$ cat src/rtl/if_fetch_unit_pkg.sv
// Shared widths, reset vector, NOP encoding and queue-count type for the fetch stage.
package if_fetch_unit_pkg;
  localparam int ADDR_BUS_W = 32;
  localparam int INST_BUS_W = 32;
  localparam logic [ADDR_BUS_W-1:0] RESET_PC_DEF = 32'hBFC00000;
  localparam logic [INST_BUS_W-1:0] NOP_INST = '0;

  typedef logic [1:0] qcount_t;
endpackage

$ cat src/rtl/if_fetch_unit_if.sv
// Instruction-memory request/response bus between the fetch stage (master) and imem (slave).
interface if_fetch_unit_if
  import if_fetch_unit_pkg::*;
#(
  parameter int ADDR_W = ADDR_BUS_W,
  parameter int INST_W = INST_BUS_W
);
  logic              req;
  logic [ADDR_W-1:0] addr;
  logic              ready;
  logic              rvalid;
  logic [INST_W-1:0] rdata;

  modport master (output req, addr, input ready, rvalid, rdata);
  modport slave  (input req, addr, output ready, rvalid, rdata);
endinterface

$ cat src/rtl/if_fetch_unit_fetch_buf.sv
// 2-entry FIFO of fetched {addr,inst} words with synchronous clear; slot0 is always the head.
// Latency: a pushed word is visible at the head the cycle after its write edge.
// Backpressure: none inside; the caller never pushes when full nor pops when empty.
module if_fetch_unit_fetch_buf
  import if_fetch_unit_pkg::*;
#(
  parameter int DATA_W = 64
) (
  input  logic              clk,
  input  logic              rst,
  input  logic              push,
  input  logic              pop,
  input  logic              clear,
  input  logic [DATA_W-1:0] din,
  output logic [DATA_W-1:0] head,
  output qcount_t           count
);
  logic [DATA_W-1:0] slot0;
  logic [DATA_W-1:0] slot1;

  always_ff @(posedge clk or posedge rst) begin
    if (rst) begin
      slot0 <= '0;
      slot1 <= '0;
      count <= '0;
    end else if (clear) begin
      count <= '0;
    end else begin
      case ({push, pop})
        2'b10: begin
          if (count == 2'd0) slot0 <= din;
          else               slot1 <= din;
          count <= count + 2'd1;
        end
        2'b01: begin
          slot0 <= slot1;
          count <= count - 2'd1;
        end
        2'b11: begin
          // Count is unchanged; the new word lands behind whatever survives the pop.
          if (count == 2'd2) begin
            slot0 <= slot1;
            slot1 <= din;
          end else begin
            slot0 <= din;
          end
        end
        default: ;
      endcase
    end
  end

  assign head = slot0;
endmodule

$ cat src/rtl/if_fetch_unit.sv
// Instruction fetch: owns the PC, keeps one imem request in flight, queues words for IF/ID.
// Latency: accept at n, rvalid at n+1, head visible at n+2; sustains 1 instruction/cycle.
// Backpressure: stall_if holds the head; requests stop once queue plus in-flight slot is full.
module if_fetch_unit
  import if_fetch_unit_pkg::*;
#(
  parameter int                ADDR_W   = ADDR_BUS_W,
  parameter int                INST_W   = INST_BUS_W,
  parameter logic [ADDR_W-1:0] RESET_PC = ADDR_W'(RESET_PC_DEF)
) (
  input  logic                   clk,
  input  logic                   rst,
  input  logic                   stall_if,
  input  logic                   branch_flag_i,
  input  logic [ADDR_W-1:0]      branch_target_i,
  input  logic                   flush_i,
  input  logic [ADDR_W-1:0]      flush_pc_i,
  if_fetch_unit_if.master        imem,
  output logic [ADDR_W-1:0]      addr_o,
  output logic [INST_W-1:0]      inst_o,
  output logic                   stall_req_o
);
  typedef struct packed {
    logic [ADDR_W-1:0] addr;
    logic [INST_W-1:0] inst;
  } entry_t;

  logic [ADDR_W-1:0] pc;
  logic [ADDR_W-1:0] req_addr;
  logic              pending;
  logic              kill;
  qcount_t           count;
  entry_t            head;
  entry_t            wr_entry;
  logic              pop;
  logic              redir;
  logic              push;
  logic              accept;
  logic              fetch_ok;
  logic [2:0]        occupancy;

  assign pop   = (count != 2'd0) && !stall_if && !flush_i;
  assign redir = branch_flag_i && pop;

  // The in-flight slot is reserved so its response always has room to land.
  assign occupancy = {1'b0, count} + {2'b00, pending} - {2'b00, pop};
  assign fetch_ok  = !flush_i && !redir && (!pending || imem.rvalid) && (occupancy < 3'd2);

  assign imem.req  = fetch_ok && !rst;
  assign imem.addr = {pc[ADDR_W-1:2], 2'b00};
  assign accept    = imem.req && imem.ready;

  assign push     = imem.rvalid && !kill && !redir && !flush_i;
  assign wr_entry = {req_addr, imem.rdata};

  always_ff @(posedge clk or posedge rst) begin
    if (rst) begin
      pc       <= RESET_PC;
      req_addr <= '0;
      pending  <= 1'b0;
      kill     <= 1'b0;
    end else begin
      if (flush_i)     pc <= flush_pc_i;
      else if (redir)  pc <= branch_target_i;
      else if (accept) pc <= pc + ADDR_W'(4);

      if (accept) begin
        pending  <= 1'b1;
        req_addr <= imem.addr;
      end else if (imem.rvalid) begin
        pending  <= 1'b0;
      end

      // A redirect with a word still in flight must discard that word when it arrives.
      if (imem.rvalid)                         kill <= 1'b0;
      else if ((redir || flush_i) && pending)  kill <= 1'b1;
    end
  end

  if_fetch_unit_fetch_buf #(
    .DATA_W(ADDR_W + INST_W)
  ) u_buf (
    .clk   (clk),
    .rst   (rst),
    .push  (push),
    .pop   (pop),
    .clear (flush_i || redir),
    .din   (wr_entry),
    .head  (head),
    .count (count)
  );

  assign stall_req_o = (count == 2'd0);
  assign addr_o      = stall_req_o ? '0 : head.addr;
  assign inst_o      = stall_req_o ? INST_W'(NOP_INST) : head.inst;
endmodule
$ cat src/flat_wrapper.sv
// flat-port wrapper written by rule: the top's interface ports become plain ports
module if_fetch_unit_flat import if_fetch_unit_pkg::*;
#(
  parameter int                ADDR_W   = ADDR_BUS_W,
  parameter int                INST_W   = INST_BUS_W,
  parameter logic [ADDR_W-1:0] RESET_PC = ADDR_W'(RESET_PC_DEF)
)
  (clk, rst, stall_if, branch_flag_i, branch_target_i, flush_i, flush_pc_i, addr_o, inst_o, stall_req_o, imem_req, imem_addr, imem_ready, imem_rvalid, imem_rdata);
  if_fetch_unit_if #(.ADDR_W(ADDR_W), .INST_W(INST_W)) imem_i ();
  input  logic clk;
  input  logic rst;
  input  logic stall_if;
  input  logic branch_flag_i;
  input  logic [ADDR_W-1:0] branch_target_i;
  input  logic flush_i;
  input  logic [ADDR_W-1:0] flush_pc_i;
  output logic [ADDR_W-1:0] addr_o;
  output logic [INST_W-1:0] inst_o;
  output logic stall_req_o;
  output wire logic [$bits(imem_i.req)-1:0] imem_req;
  output wire logic [$bits(imem_i.addr)-1:0] imem_addr;
  input wire logic [$bits(imem_i.ready)-1:0] imem_ready;
  input wire logic [$bits(imem_i.rvalid)-1:0] imem_rvalid;
  input wire logic [$bits(imem_i.rdata)-1:0] imem_rdata;
  assign imem_req = imem_i.req;
  assign imem_addr = imem_i.addr;
  assign imem_i.ready = imem_ready;
  assign imem_i.rvalid = imem_rvalid;
  assign imem_i.rdata = imem_rdata;
  if_fetch_unit #(.ADDR_W(ADDR_W), .INST_W(INST_W), .RESET_PC(RESET_PC)) u_core (.clk(clk), .rst(rst), .stall_if(stall_if), .branch_flag_i(branch_flag_i), .branch_target_i(branch_target_i), .flush_i(flush_i), .flush_pc_i(flush_pc_i), .imem(imem_i), .addr_o(addr_o), .inst_o(inst_o), .stall_req_o(stall_req_o));
endmodule
$ cat config.mk
export PLATFORM = asap7
export DESIGN_NAME = if_fetch_unit_flat
export DESIGN_NICKNAME = d
export VERILOG_FILES = /design/src/rtl/if_fetch_unit_pkg.sv /design/src/rtl/if_fetch_unit_if.sv /design/src/rtl/if_fetch_unit_fetch_buf.sv /design/src/rtl/if_fetch_unit.sv /design/src/flat_wrapper.sv
export SDC_FILE = /design/constraint.sdc
export NUM_CORES = 1
export LEC_CHECK = 0
export CAP_MARGIN = 30
export CORE_MARGIN = 3
export CORE_UTILIZATION = 57
export CORNER = TC
export DETAILED_ROUTE_END_ITERATION = 8
export DONT_BUFFER_PORTS = 1
export MAX_ROUTING_LAYER = M5
export PLACE_DENSITY = 0.73
export SLEW_MARGIN = 20
export SYNTH_ARGS = -nofsm -noshare
export SYNTH_HDL_FRONTEND = slang
export SYNTH_HIERARCHICAL = 1
export SYNTH_MINIMUM_KEEP_SIZE = 0
export SYNTH_SLANG_ARGS = --single-unit
$ cat constraint.sdc
# times in ps, capacitances in fF
create_clock -name clk -period 540 [get_ports clk]
set_clock_uncertainty 10 [all_clocks]
set_input_delay 135 -clock clk [delete_from_list [all_inputs] [get_ports clk]]
set_output_delay 135 -clock clk [all_outputs]
set_load 0.5 [all_outputs]
# Yosys cells after proc, flatten, opt, wreduce, memory -nomap -nowiden
# Index checks and enable logic that the tools add are counted.
dict set report word_totals {
  ff_bits 194
  output_inout_bits 98
}
dict set report classes {
  reduce_logical 30
  n_addsub 5
  order_cmp 1
  eq_ne 7
  bitwise 1
  muxes 17
}
# op n
set ops {}
lappend ops {{64-bit two-way mux} 4}
lappend ops {{64-bit one-hot mux with 3 select lines} 1}
lappend ops {{32-bit two-way mux} 5}
lappend ops {{64-bit one-hot mux with 2 select lines} 1}
lappend ops {{32-bit by 3-bit adder with 32-bit output, second input constant} 1}
lappend ops {{1-bit logical AND} 12}
lappend ops {{3-bit nonzero test} 3}
lappend ops {{2-bit nonzero test} 4}
lappend ops {{2-bit == test, second input constant} 3}
lappend ops {{1-bit logical NOT} 6}
lappend ops {{1-bit two-way mux} 4}
lappend ops {{2-bit inequality test, second input constant} 2}
lappend ops {{2-bit one-hot mux with 2 select lines} 1}
lappend ops {{4-bit AND reduction} 1}
lappend ops {{2-bit by 1-bit adder with 3-bit output} 1}
lappend ops {{3-bit by 2-bit < comparator with 1-bit output, second input constant} 1}
lappend ops {{3-bit AND reduction} 1}
lappend ops {{3-bit by 1-bit subtractor with 3-bit output} 1}
lappend ops {{2-bit by 1-bit adder with 2-bit output, second input constant} 1}
lappend ops {{2-bit by 1-bit == test with 1-bit output, second input constant} 1}
lappend ops {{2-bit logical NOT} 1}
lappend ops {{1-bit logical OR} 2}
lappend ops {{2-bit two-way mux} 1}
lappend ops {{2-bit by 1-bit inequality test with 1-bit output, second input constant} 1}
lappend ops {{other kinds (2)} 2}

# Depth between registers and ports, before layout
# Gate-level depths: netlist (run 1).
dict set report logic_depth {
  ltp_word 13
  depth_mapped 13
}

# Cells and area by module
# Netlist (run 1), hierarchy kept.
# mod instances area_each_um2 seq_area_each_um2 cells_per_inst
set by_module_without_submodules {}
lappend by_module_without_submodules {if_fetch_unit_fetch_buf 1 102.308 49.280 726}
lappend by_module_without_submodules {if_fetch_unit 1 62.432 23.503 495}

# Worst setup path after synthesis (run 1)
# No wires, ideal clock.
dict set report synth_timing {
  path_type {input to register}
  from {input port flush_i}
  to {register u_core.u_buf.slot0[0], in the netlist u_core/u_buf/head[0]}
  stages 11
  path_buffers 3
  path_slack_ps 49.3
  t_arrival_ps 452.5
  required_ps 501.8
  path_cell_list {BUFx2 -> OR2x2 -> OR3x1 -> AND2x4 -> BUFx2 -> AND3x1 -> AND3x1 -> OAI21x1 -> BUFx6f -> AO21x1 -> OAI22x1}
}
dict set report synth_between {
  elab_chain_len 9
  word_cells_on_any_way 15
}
# item line
set synth_rtl {}
lappend synth_rtl {{start, declared} flat_wrapper.sv:15} ;# input logic flush_i;
lappend synth_rtl {{1-bit logical NOT (*)} {if_fetch_unit.sv:42, if_fetch_unit.sv:53}}
lappend synth_rtl {{1-bit logical AND} if_fetch_unit.sv:42} ;# assign pop = (count != 2'd0) && !stall_if && !flush_i;
lappend synth_rtl {{1-bit logical AND} if_fetch_unit.sv:43} ;# assign redir = branch_flag_i && pop;
lappend synth_rtl {{1-bit logical NOT} if_fetch_unit.sv:53} ;# assign push = imem.rvalid && !kill && !redir && !flush_i;
lappend synth_rtl {{1-bit logical AND} if_fetch_unit.sv:53}
lappend synth_rtl {{1-bit logical AND (*)} if_fetch_unit.sv:53}
lappend synth_rtl {{named net u_core.push} if_fetch_unit.sv:37} ;# logic push;
lappend synth_rtl {{2-bit == test / 2-bit by 1-bit == test with 1-bit output (equally long branches)} if_fetch_unit_fetch_buf.sv:29} ;# case ({push, pop})
lappend synth_rtl {{2-bit by 1-bit inequality test with 1-bit output (no line) / 3-bit nonzero test (equally long branches)} n/a}
lappend synth_rtl {{3-bit AND reduction (no line)} n/a}
lappend synth_rtl {{end signal, assigned} if_fetch_unit_fetch_buf.sv:31} ;# if (count == 2'd0) slot0 <= din;
lappend synth_rtl {{end signal, assigned} if_fetch_unit_fetch_buf.sv:36} ;# slot0 <= slot1;
lappend synth_rtl {{end signal, assigned} if_fetch_unit_fetch_buf.sv:42} ;# slot0 <= slot1;
lappend synth_rtl {{end, declared} if_fetch_unit_fetch_buf.sv:18} ;# logic [DATA_W-1:0] slot0;
# Mark *: on every way through the listed nets, which the timed path passes. The rest lies on a longest branch.
# A chain may end at the register's enable or synchronous reset.

# Final worst setup path (run 1)
dict set report layout_timing {
  from {register u_core.u_buf.count[0]}
  to {output port inst_o[29]}
}
dict set report layout_between {
  elab_chain_len 2
}
# item line
set layout_rtl {}
lappend layout_rtl {{start, declared} if_fetch_unit_fetch_buf.sv:16} ;# output qcount_t count
lappend layout_rtl {{start signal, assigned} if_fetch_unit_fetch_buf.sv:33} ;# count <= count + 2'd1;
lappend layout_rtl {{start signal, assigned} if_fetch_unit_fetch_buf.sv:37} ;# count <= count - 2'd1;
lappend layout_rtl {{2-bit logical NOT} if_fetch_unit.sv:93} ;# assign stall_req_o = (count == 2'd0);
lappend layout_rtl {{32-bit two-way mux} if_fetch_unit.sv:95} ;# assign inst_o = stall_req_o ? INST_W'(NOP_INST) : head.inst;
lappend layout_rtl {{end, declared} flat_wrapper.sv:18} ;# output logic [INST_W-1:0] inst_o;
# Every way passes these cells.

==> results of run 1 <==
==> registers in the layout, indices dropped and copies added (netlist names) <==
name and flops:
u_core/kill 1, u_core/pc 30, u_core/pending 1, u_core/req_addr 30, u_core/u_buf/count 2, u_core/u_buf/head 64
u_core/u_buf/slot1 64
==> per-stage QoR <==
step,setup slack (ps),area (µm²),util,hold slack (ps)
6_report,33.1,178,0.627,31.7
5_1_grt,13.9,178,0.627,24.3
4_1_cts,21.1,178,0.627,28.4
3_5_place_dp,65.1,172,0.606,47.1
3_3_place_gp,67.8,172,0.606,46.8
2_1_floorplan,44.8,173,-,45.1
==> power by group <==
group	switching [W]	internal (W)	leakage, nW	total, W
registers	0.000112	0.000655	34.1	0.000767
logic	0.000279	0.000300	76.0	0.000578
clock network	0.000175	0.000161	7.48	0.000336
==> logic make-up after synthesis <==
logic type             count (synthesis)  share of synthesized area
AO/OA/AOI/OAI                        469                      0.310
buffers and inverters                305                      0.104
AND/OR/NAND/NOR                      238                      0.130
flip-flops                           192                      0.442
XOR/XNOR                              14                     0.0137
other                                  3                   0.000797
==> layout by cell type (no fill, tap or decap), drive strengths merged, types with 2 or more instances in the layout <==
| cell type | count |
|---|---|
| INV | 217 |
| DFFASRHQN | 192 |
| TIEHI | 192 |
| AO21 | 162 |
| AND2 | 139 |
| OA21 | 111 |
| OAI22 | 67 |
| AOI21 | 66 |
| OR3 | 43 |
| BUF | 43 |
| OAI21 | 18 |
| AO32 | 16 |
| XNOR2 | 14 |
| OR2 | 13 |
| OR4 | 13 |
| AND3 | 12 |
| AO221 | 10 |
| OA211 | 10 |
| NAND2 | 7 |
| TIELO | 6 |
| NOR2 | 4 |
| OR5 | 4 |
| CKINVDC | 4 |
| OA22 | 3 |
| OA222 | 3 |
| AND4 | 2 |
==> synthesized netlist by cell type <==
master / instances / area share
OR2x2: 13 / 0.0069
AO32x1: 16 / 0.011
AND4x1: 2 / 0.0012
OAI22x1: 67 / 0.059
AND2x2: 138 / 0.073
BUFx2: 71 / 0.031
OA31x2: 1 / 0.0013
BUFx3: 18 / 0.0096
AO211x2: 1 / 0.0014
OA22x2: 3 / 0.0027
NOR2x1: 4 / 0.0021
OA222x2: 3 / 0.0032
OR4x1: 13 / 0.0081
OAI21x1: 18 / 0.013
OA21x2: 111 / 0.069
DFFASRHQNx1: 192 / 0.44
TIEHIx1: 2 / 0.00053
AND3x1: 12 / 0.0064
AOI211x1: 1 / 0.0011
AND2x4: 1 / 0.00089
BUFx4f: 1 / 0.00071
TIELOx1: 1 / 0.00027
NOR3x1: 1 / 0.00097
AO21x1: 162 / 0.086
NAND2x2: 1 / 0.00089
INVx1: 203 / 0.054
BUFx6f: 7 / 0.0062
NAND2x1: 6 / 0.0032
AOI21x1: 66 / 0.047
OA211x2: 10 / 0.0071
OR3x2: 1 / 0.00062
OR5x1: 4 / 0.0028
XNOR2x2: 13 / 0.013
AO221x1: 10 / 0.0089
OR3x1: 42 / 0.022
INVx2: 5 / 0.0018
XNOR2x1: 1 / 0.0011
==> how the worst max path moves through the flow <==
stage | from | end | slack [ps] | cells after the start
after floorplan | rst | u_core/u_buf/count[0]$_DFFE_PP0P_ | 45 | 1
after global placement | flush_i | u_core/u_buf/slot1[44]$_DFFE_PP0P_ | 68 | 9
after detailed placement | flush_i | u_core/u_buf/slot1[54]$_DFFE_PP0P_ | 65 | 9
after CTS | u_core/u_buf/count[0]$_DFFE_PP0P_ | inst_o[24] | 21 | 4
after global routing | u_core/u_buf/count[0]$_DFFE_PP0P_ | inst_o[23] | 14 | 4
final | u_core/u_buf/count[0]$_DFFE_PP0P_ | inst_o[29] | 33 | 4
==> repair_timing <==
item,CTS,global route
endpoints found under the setup margin,0,5
gates resized for setup,0,1
endpoints found under the hold margin,0,0
==> critical path: cells and delay by family, from the launching register on <==
family                 cells  cell delay (ps)
DFF                        1               78
and+or+nand+nor            2               76
buffers and inverters      2              107
==> layer usage <==
metal  routed length [µm]  global-route usage  up-vias  share of wire
M7                      0                   -        -              0
M4                    647              0.0593      100           0.17
M6                      0                   -        0              0
M2                   1360               0.187     6266           0.35
M5                    112              0.0184        0          0.029
M1                      -                   -     4159              -
M3                   1760               0.161      757           0.45
==> layout make-up <==
class | count | area, µm² | area share
Multi-Input combinational cell | 721 | 74.8 | 0.420
Clock buffer | 19 | 3.78 | 0.0212
Tie cell | 198 | 8.66 | 0.0487
Inverter | 208 | 9.23 | 0.0518
Sequential cell | 192 | 72.8 | 0.409
Timing Repair Buffer | 24 | 2.87 | 0.0161
Tap cell | 124 | 3.62 | 0.0203
Clock inverter | 13 | 2.29 | 0.0129
==> PnR_summary.wiki, run 1 <==
{| class="wikitable"
! Metric !! Value
|-
| Min cycle time layout || 507 ps
|-
| Router iterations before antenna repair || 4
|-
| Placeable core area || 284 µm²
|-
| Clock-pin transition on the worst setup and hold timing paths || 19 ps
|-
| Setup CP Type || reg2out
|-
| Maxcap violations || 0
|-
| Layout Nets || 1465
|-
| Die Wd || 23 µm
|-
| Count of distinct cell types in the synthesized netlist || 37
|-
| Detailed-route vias per instance || 7.53
|-
| Type of element capturing the critical path || output port
|-
| R2R setup slack || 57 ps
|-
| Final Wtd Congestion || 0.624
|-
| Share of post-route cells with drive strength above 1 || 0.262
|-
| Number of warnings printed during yosys synthesis || 34
|-
| Number of cells on the worst hold path || 1
|-
| Power density over the cells || 9450 mW/mm²
|-
| Syn Inst Count || 1221
|-
| Initial detailed-routing violation count || between 200 and 300
|-
| Crit path arrival time || 362 ps
|-
| Clk buf depth || 2
|-
| Area overhead of the layout relative to synthesis || 8.05%
|-
| Overall track demand over capacity in global routing || 0.112
|-
| Post-synthesis instance area || 165 µm²
|-
| Worst IR drop on VDD || around 3600 µV
|-
| Final standard cell count with taps included and fillers excluded || between 1k and 1.5k
|-
| Clk Latency, worst-skew pair || 88 ps
|-
| Number of synthesized register bits || between 150 and 200
|-
| R2r endpoint || u_core/u_buf/head[32]$_DFFE_PP0P_
|-
| Hold Path Class || in2reg
|-
| Run status || finished clean
|-
| Hold path start || imem_rvalid
|-
| Actual transition at the worst max-transition pin || ~200 ps
|-
| H-tree level count || 4
|-
| Fill count || 1557
|-
| Crit-path cells || INVx1 > OR2x2 > BUFx4 > AND2x2
|-
| Largest fanout of any net on the critical path || 64
|-
| Required time reported for the critical path endpoint || 395 ps
|-
| Remaining antenna violation count after routing || 0
|-
| Routed WL per cell || 2.59 µm
|-
| Count of inserted antenna diode cells || 0
|-
| Number of endpoints failing setup at the final stage || 0
|-
| Clock buffer count from CTS || 17
|-
| CTS root buf || BUFx4
|-
| Static leakage || 118 nW
|-
| DIE HEIGHT || about 23 µm
|-
| Die Area || 529 µm²
|-
| Drt total wl || 3.88 mm
|-
| Launch instance of the worst register-to-register path || u_core/u_buf/count[0]$_DFFE_PP0P_
|-
| Number of cells in the design after placement || 1467
|-
| Number of pins exceeding their max-slew limit in the final report || 0
|-
| Sink of the worst hold path || u_core/kill$_DFFE_PP0P_
|-
| I/O pin total || around 200
|-
| Number of buffers inserted by post-CTS setup repair || 0
|-
| Share of synthesized area occupied by flip-flops and latches || 0.442
|-
| Number of failing hold endpoints at the final stage || 0
|-
| Initial core utilization || 0.580
|-
| Delay contributed by the slowest stage of the critical path || 78 ps
|-
| Post-synthesis area per instance || 0.135 µm²
|-
| Clock sink total || roughly 190
|-
| RSZ-0062 raised after global routing || false
|-
| Number of cells on the worst reg-to-reg path || 11
|-
| Final setup TNS || 0 ps
|-
| TritonCTS clock tree || done
|-
| Global-route wire length before repair || 5.88 mm
|-
| Final cycle utilization of the critical path || 0.939
|-
| Startpoint type of the worst setup path || register
|-
| Critical path's slowest cell || DFFASRHQNx1
|-
| Via count of the first global-routing pass || 9992
|-
| DP HPWL || 2.72 mm
|-
| Pin count of the biggest net entering global routing || 89
|-
| Relative slew margins || 0.392
|-
| Power Total || roughly 0.0017 W
|-
| Post-CTS Hold Buffers || 0
|-
| Detailed-route via count || approximately 11k
|-
| Number of buffer cells added on primary ports || 0
|-
| Remaining design rule violation count || 0
|-
| Remaining global-route overflow || 0
|-
| # rows || 62
|-
| Fmax || 1970 MHz
|}
Note: power is estimated with default switching activity, not from simulation.
==> run 2, diff against run 1 <==
CORE_MARGIN = not set   (was 3)
PLACE_DENSITY = not set   (was 0.73)
PLACE_DENSITY_LB_ADDON = 0.2   (was not set)
==> PnR_summary.wiki, run 2 (same netlist as run 1, synthesis figures left out) <==
{| class="wikitable"
! Metric !! Value
|-
| Via count of the first global-routing pass || roughly 10k
|-
| Router iterations before antenna repair || 4
|-
| Die Area || 361 µm²
|-
| Share of total power in combinational logic || 0.342
|-
| Required time reported for the critical path endpoint || between 300 and 400 ps
|-
| Static leakage || 117 nW
|-
| Overall track demand over capacity in global routing || 0.144
|-
| Initial core utilization || 0.580
|-
| Global routing usage on M3 || 0.213
|-
| Drt total wl || 3.30 mm
|-
| Final cycle utilization of the critical path || 0.964
|-
| Largest fanout of any net on the critical path || 64
|-
| Length of routed wiring on M2 || ~1.3 mm
|-
| Startpoint type of the worst setup path || register
|-
| Maxcap violations || 0
|-
| Internal power || 0.00112 W
|-
| Cell type group with the largest total delay on the critical path || buffers and inverters
|-
| Crit-path cells || INVx1 > OR2x2 > BUFx3 > AND2x2
|-
| I/O pin total || 201
|-
| Crit path arrival time || 376 ps
|-
| Logic depth of the worst path, buffers included || 4
|-
| Launching element of the worst setup path || u_core/u_buf/count[0]$_DFFE_PP0P_
|-
| Number of cells on the worst reg-to-reg path || 11
|-
| Actual transition at the worst max-transition pin || 247 ps
|-
| Leading cell types in the layout, fill and taps excluded || INVx1 (201), DFFASRHQNx1 (192), TIEHIx1 (192), AO21x1 (161), AND2x2 (138)
|-
| Number of cells on the worst hold path || 1
|-
| Die Wd || approximately 19 µm
|-
| Switching power share of the total || 0.330
|-
| Initial detailed-routing violation count || 299
|-
| Critical path's slowest cell || DFFASRHQNx1
|-
| Remaining design rule violation count || 0
|-
| Placeable core area || 284 µm²
|-
| Delay contributed by the slowest stage of the critical path || 79 ps
|-
| H-tree level count || 4
|-
| TritonCTS clock tree || done
|-
| Reported net switching power || 0.000552 W
|-
| R2r endpoint || u_core/u_buf/slot1[50]$_DFFE_PP0P_
|-
| CTS root buf || BUFx4
|-
| DIE HEIGHT || 19 µm
|-
| Number of endpoints failing setup at the final stage || 0
|-
| Min cycle time layout || 521 ps
|-
| Launch instance of the worst register-to-register path || u_core/u_buf/count[0]$_DFFE_PP0P_
|-
| Routed WL per cell || 2.20 µm
|-
| Relative slew margins || 0.229
|-
| Remaining global-route overflow || 0
|-
| Routed M3 length || 1.55 mm
|-
| M4 global-route usage || 0.0403
|-
| Remaining antenna violation count after routing || 0
|-
| Commonest non-fill, non-tap cell in the layout || INVx1
|-
| Power density over the cells || 9410 mW/mm²
|-
| Clock buffer count from CTS || 17
|-
| Clock-pin transition on the worst setup and hold timing paths || ~19 ps
|-
| Clock sink total || 192
|-
| Number of failing hold endpoints at the final stage || 0
|-
| Seq. cell area || ~73 µm²
|-
| Type of element capturing the critical path || output port
|-
| Clk buf depth || 2
|-
| M2 Track Usage GR || 0.267
|-
| Detailed-route vias per instance || 7.51
|-
| Fraction of power consumed by the clock network || 0.199
|-
| Hold Path Class || in2reg
|-
| Worst slack, placed || roughly 61 ps
|-
| Number of buffer and inverter instances along the worst setup path || 2
|-
| Run status || finished clean
|-
| # rows || 62
|-
| Final Wtd Congestion || 0.611
|-
| R2R setup slack || 51 ps
|-
| Detailed-route via count || 11.3k
|-
| Share of post-route cells with drive strength above 1 || 0.262
|-
| M4 WL || 396 µm
|-
| Setup CP Type || reg2out
|-
| Number of pins exceeding their max-slew limit in the final report || 0
|-
| Fill count || between 1.5k and 2k
|-
| Peak-usage layer in the global routing report || M2
|-
| Pin count of the biggest net entering global routing || 89
|-
| Fmax || 1920 MHz
|-
| DP HPWL || 2.23 mm
|-
| Worst Slack Setup Final || around 19 ps
|-
| Final standard cell utilization of the core || 0.627
|-
| # resized after CTS || 0
|-
| Number of buffer cells added on primary ports || 0
|-
| Clk Latency, worst-skew pair || 87 ps
|-
| Global-route wire length before repair || 5.21 mm
|-
| Layout Nets || 1466
|-
| Post-CTS Hold Buffers || 0
|-
| Capture point of the critical path || addr_o[16]
|-
| Final setup TNS || 0 ps
|-
| Count of inserted antenna diode cells || 0
|-
| RSZ-0062 raised after global routing || false
|-
| Combined area of the multi-input logic cells || 74.8 µm²
|-
| Worst IR drop on VDD || between 3000 and 4000 µV
|-
| Area overhead of the layout relative to synthesis || 7.97%
|-
| Sequential Power Share || 0.459
|-
| Number of buffers inserted by post-CTS setup repair || 0
|}
-- run 2: cell types whose count changed in the layout (fill, tap and decap cells not counted), sizes merged --
| cell | delta |
|---|---|
| INV | -2 |
| BUF | +3 |
-- run 2: power by group through the flow --
stage	clock network [W]	logic, W	registers, W
final	0.000333	0.000572	0.000768
after global routing	0.000349	0.000604	0.000779
after floorplan	0	0.000533	0.000766
after global placement	0	0.000563	0.000776
after detailed placement	0	0.000570	0.000780
after CTS	0.000336	0.000573	0.000768
-- run 2: layout make-up --
cell class | count | area share
timing repair buffer | 25 | 0.0156
tap | 124 | 0.0203
inverter | 208 | 0.0519
clock buffer | 21 | 0.0228
sequential | 192 | 0.409
clock inverter | 11 | 0.0111
multi-input combinational | 721 | 0.420
tie | 198 | 0.0487
-- run 2: worst min-delay path by stage --
stage	from	end	slack, ps
after floorplan	u_core/u_buf/head[0]$_DFFE_PP0P_	u_core/u_buf/head[0]$_DFFE_PP0P_	45
after global placement	u_core/u_buf/head[33]$_DFFE_PP0P_	u_core/u_buf/head[33]$_DFFE_PP0P_	47
after detailed placement	u_core/u_buf/head[36]$_DFFE_PP0P_	u_core/u_buf/head[36]$_DFFE_PP0P_	47
after CTS	imem_rvalid	u_core/kill$_DFFE_PP0P_	29
after global routing	imem_rvalid	u_core/kill$_DFFE_PP0P_	25
final	imem_rvalid	u_core/kill$_DFFE_PP0P_	31
-- run 2: through the flow --
stage / instance area [µm²] / hold WS (ps) / instances / power, W
final: 178 / 30.7 / 1500 / 0.00167
after global routing: 178 / 24.6 / 1500 / 0.00173
after CTS: 178 / 29.1 / 1500 / 0.00168
after detailed placement: 172 / 46.8 / 1468 / 0.00135
after global placement: 172 / 46.7 / 1468 / 0.00134
after floorplan: 173 / 45.1 / 1416 / 0.00130
-- run 2: per-layer routing --
metal,part of all wire,up-vias
M2,0.39,6248
M3,0.47,764
M6,0,0
M4,0.12,87
M5,0.027,0
M7,0,-
M1,-,4161
==> run 3, diff against run 2 <==
CORE_ASPECT_RATIO = 0.6   (was not set)
==> PnR_summary.wiki, run 3 (same netlist as run 1, synthesis figures left out) <==
{| class="wikitable"
! Metric !! Value
|-
| Leading cell types in the layout, fill and taps excluded || INVx1 (200), DFFASRHQNx1 (192), TIEHIx1 (192), AO21x1 (161), AND2x2 (127)
|-
| Actual transition at the worst max-transition pin || 220 ps
|-
| Delay contributed by the slowest stage of the critical path || 80 ps
|-
| M4 WL || about 490 µm
|-
| CTS root buf || BUFx8
|-
| Commonest non-fill, non-tap cell in the layout || INVx1
|-
| Critical path's slowest cell || DFFASRHQNx1
|-
| Number of failing hold endpoints at the final stage || 0
|-
| Crit path arrival time || 377 ps
|-
| Relative slew margins || 0.312
|-
| Layout Nets || 1470
|-
| Remaining global-route overflow || 0
|-
| Global-route wire length before repair || 5.59 mm
|-
| I/O pin total || 201
|-
| Post-CTS Hold Buffers || 0
|-
| Clock sink total || 192
|-
| Length of routed wiring on M2 || 1.34 mm
|-
| Crit-path cells || INVx2 > OR2x2 > BUFx4 > AND2x4
|-
| Clk buf depth || 2
|-
| Die Wd || 23.9 µm
|-
| Initial core utilization || 0.581
|-
| Number of pins exceeding their max-slew limit in the final report || 0
|-
| Maxcap violations || 0
|-
| Router iterations before antenna repair || 4
|-
| RSZ-0062 raised after global routing || false
|-
| Routed WL per cell || 2.42 µm
|-
| Die Area || ~360 µm²
|-
| Detailed-route via count || 11.7k
|-
| Area overhead of the layout relative to synthesis || 9.00%
|-
| Final cycle utilization of the critical path || 0.967
|-
| Min cycle time layout || 522 ps
|-
| Pin count of the biggest net entering global routing || 77
|-
| DIE HEIGHT || 15.2 µm
|-
| Fill count || 1554
|-
| Final setup TNS || 0 ps
|-
| Power density over the cells || between 9000 and 10000 mW/mm²
|-
| Logic depth of the worst path, buffers included || 4
|-
| Clk Latency, worst-skew pair || 83 ps
|-
| Run status || finished clean
|-
| Power Total || 0.00178 W
|-
| Hold Path Class || in2async
|-
| Required time reported for the critical path endpoint || 395 ps
|-
| Initial detailed-routing violation count || approximately 340
|-
| # rows || 48
|-
| Placeable core area || 283 µm²
|-
| Clock-pin transition on the worst setup and hold timing paths || 16 ps
|-
| H-tree level count || 4
|-
| Drt total wl || 3.57 mm
|-
| Count of inserted antenna diode cells || 0
|-
| Routed M3 length || between 1.5 and 2 mm
|-
| Number of buffer and inverter instances along the worst setup path || 2
|-
| Final Wtd Congestion || 0.628
|-
| Share of post-route cells with drive strength above 1 || 0.265
|-
| Remaining design rule violation count || 0
|-
| TritonCTS clock tree || done
|-
| Number of endpoints failing setup at the final stage || 0
|-
| Number of buffer cells added on primary ports || 0
|-
| Setup CP Type || reg2out
|-
| Worst IR drop on VDD || about 4800 µV
|-
| Number of cells on the worst reg-to-reg path || 11
|-
| Largest fanout of any net on the critical path || 64
|-
| Remaining antenna violation count after routing || 0
|-
| Static leakage || around 120 nW
|-
| Detailed-route vias per instance || 7.93
|-
| Via count of the first global-routing pass || 10.4k
|-
| Overall track demand over capacity in global routing || 0.155
|-
| Type of element capturing the critical path || output port
|-
| Clock buffer count from CTS || 17
|-
| Fmax || 1920 MHz
|-
| DP HPWL || 2.43 mm
|-
| Cell type group with the largest total delay on the critical path || simple AND/OR/NAND/NOR gates
|-
| Startpoint type of the worst setup path || register
|}
==> run 3: cell count changes in the layout (fill, tap and decap cells not counted), sizes merged <==
| cell | previous run | this run |
|---|---|---|
| INV | 215 | 218 |
| BUF | 46 | 49 |
| CKINVDC | 4 | 2 |
==> run 3: per-layer routing <==
metal	up-vias	track usage	share of wire
M3	963	0.212	0.44
M2	6414	0.297	0.37
M5	0	0.0381	0.048
M7	-	-	0
M6	0	-	0
M1	4170	-	-
M4	155	0.0439	0.14
==> run 3: worst paths after layout <==
kind                                                         from                                 end  slack, ps
worst max-delay path            u_core/u_buf/count[1]$_DFFE_PP0P_                          addr_o[18]         18
worst min-delay path                                          rst   u_core/u_buf/count[0]$_DFFE_PP0P_         33
worst max register to register  u_core/u_buf/count[1]$_DFFE_PP0P_  u_core/u_buf/slot1[51]$_DFFE_PP0P_         41
worst min register to register  u_core/u_buf/head[39]$_DFFE_PP0P_   u_core/u_buf/head[39]$_DFFE_PP0P_         46
max in group asynchronous                                     rst  u_core/u_buf/slot1[61]$_DFFE_PP0P_        302
min in group clk                                      imem_rvalid             u_core/kill$_DFFE_PP0P_         35
==> run 3: per-stage QoR <==
stage / utilization / hold slack, ps / setup slack, ps / instance area (µm²) / instances
CTS: 0.631 / 32.9 / 18.4 / 179 / 1475
global placement: 0.605 / 46.4 / 49.6 / 171 / 1443
floorplan: - / 45.1 / 44.8 / 173 / 1416
global route: 0.634 / 30.6 / 4.95 / 180 / 1476
detailed placement: 0.605 / 46.5 / 43.9 / 171 / 1443
finish: 0.634 / 33.4 / 17.8 / 180 / 1476
==> run 3: final cells by class <==
class / count / area [µm²] / area share
multi-input combinational: 721 / 75.4 / 0.420
clock buffer: 20 / 5.76 / 0.0321
inverter: 208 / 9.24 / 0.0515
sequential: 192 / 72.8 / 0.405
tap: 96 / 2.80 / 0.0156
clock inverter: 12 / 1.65 / 0.00918
tie: 198 / 8.66 / 0.0482
timing repair buffer: 29 / 3.25 / 0.0181
==> run 3: report_power, final <==
part	switching, W	leakage [nW]	internal (W)
registers	0.000117	34.1	0.000658
clock network	0.000185	10.6	0.000238
logic	0.000282	77.9	0.000304
total	0.000584	123	0.00120
==> run 3: repair_timing <==
item                       4_1_cts  5_1_grt
setup buffers                    0        1
setup endpoints to repair        0       32
gates resized for setup          0       13
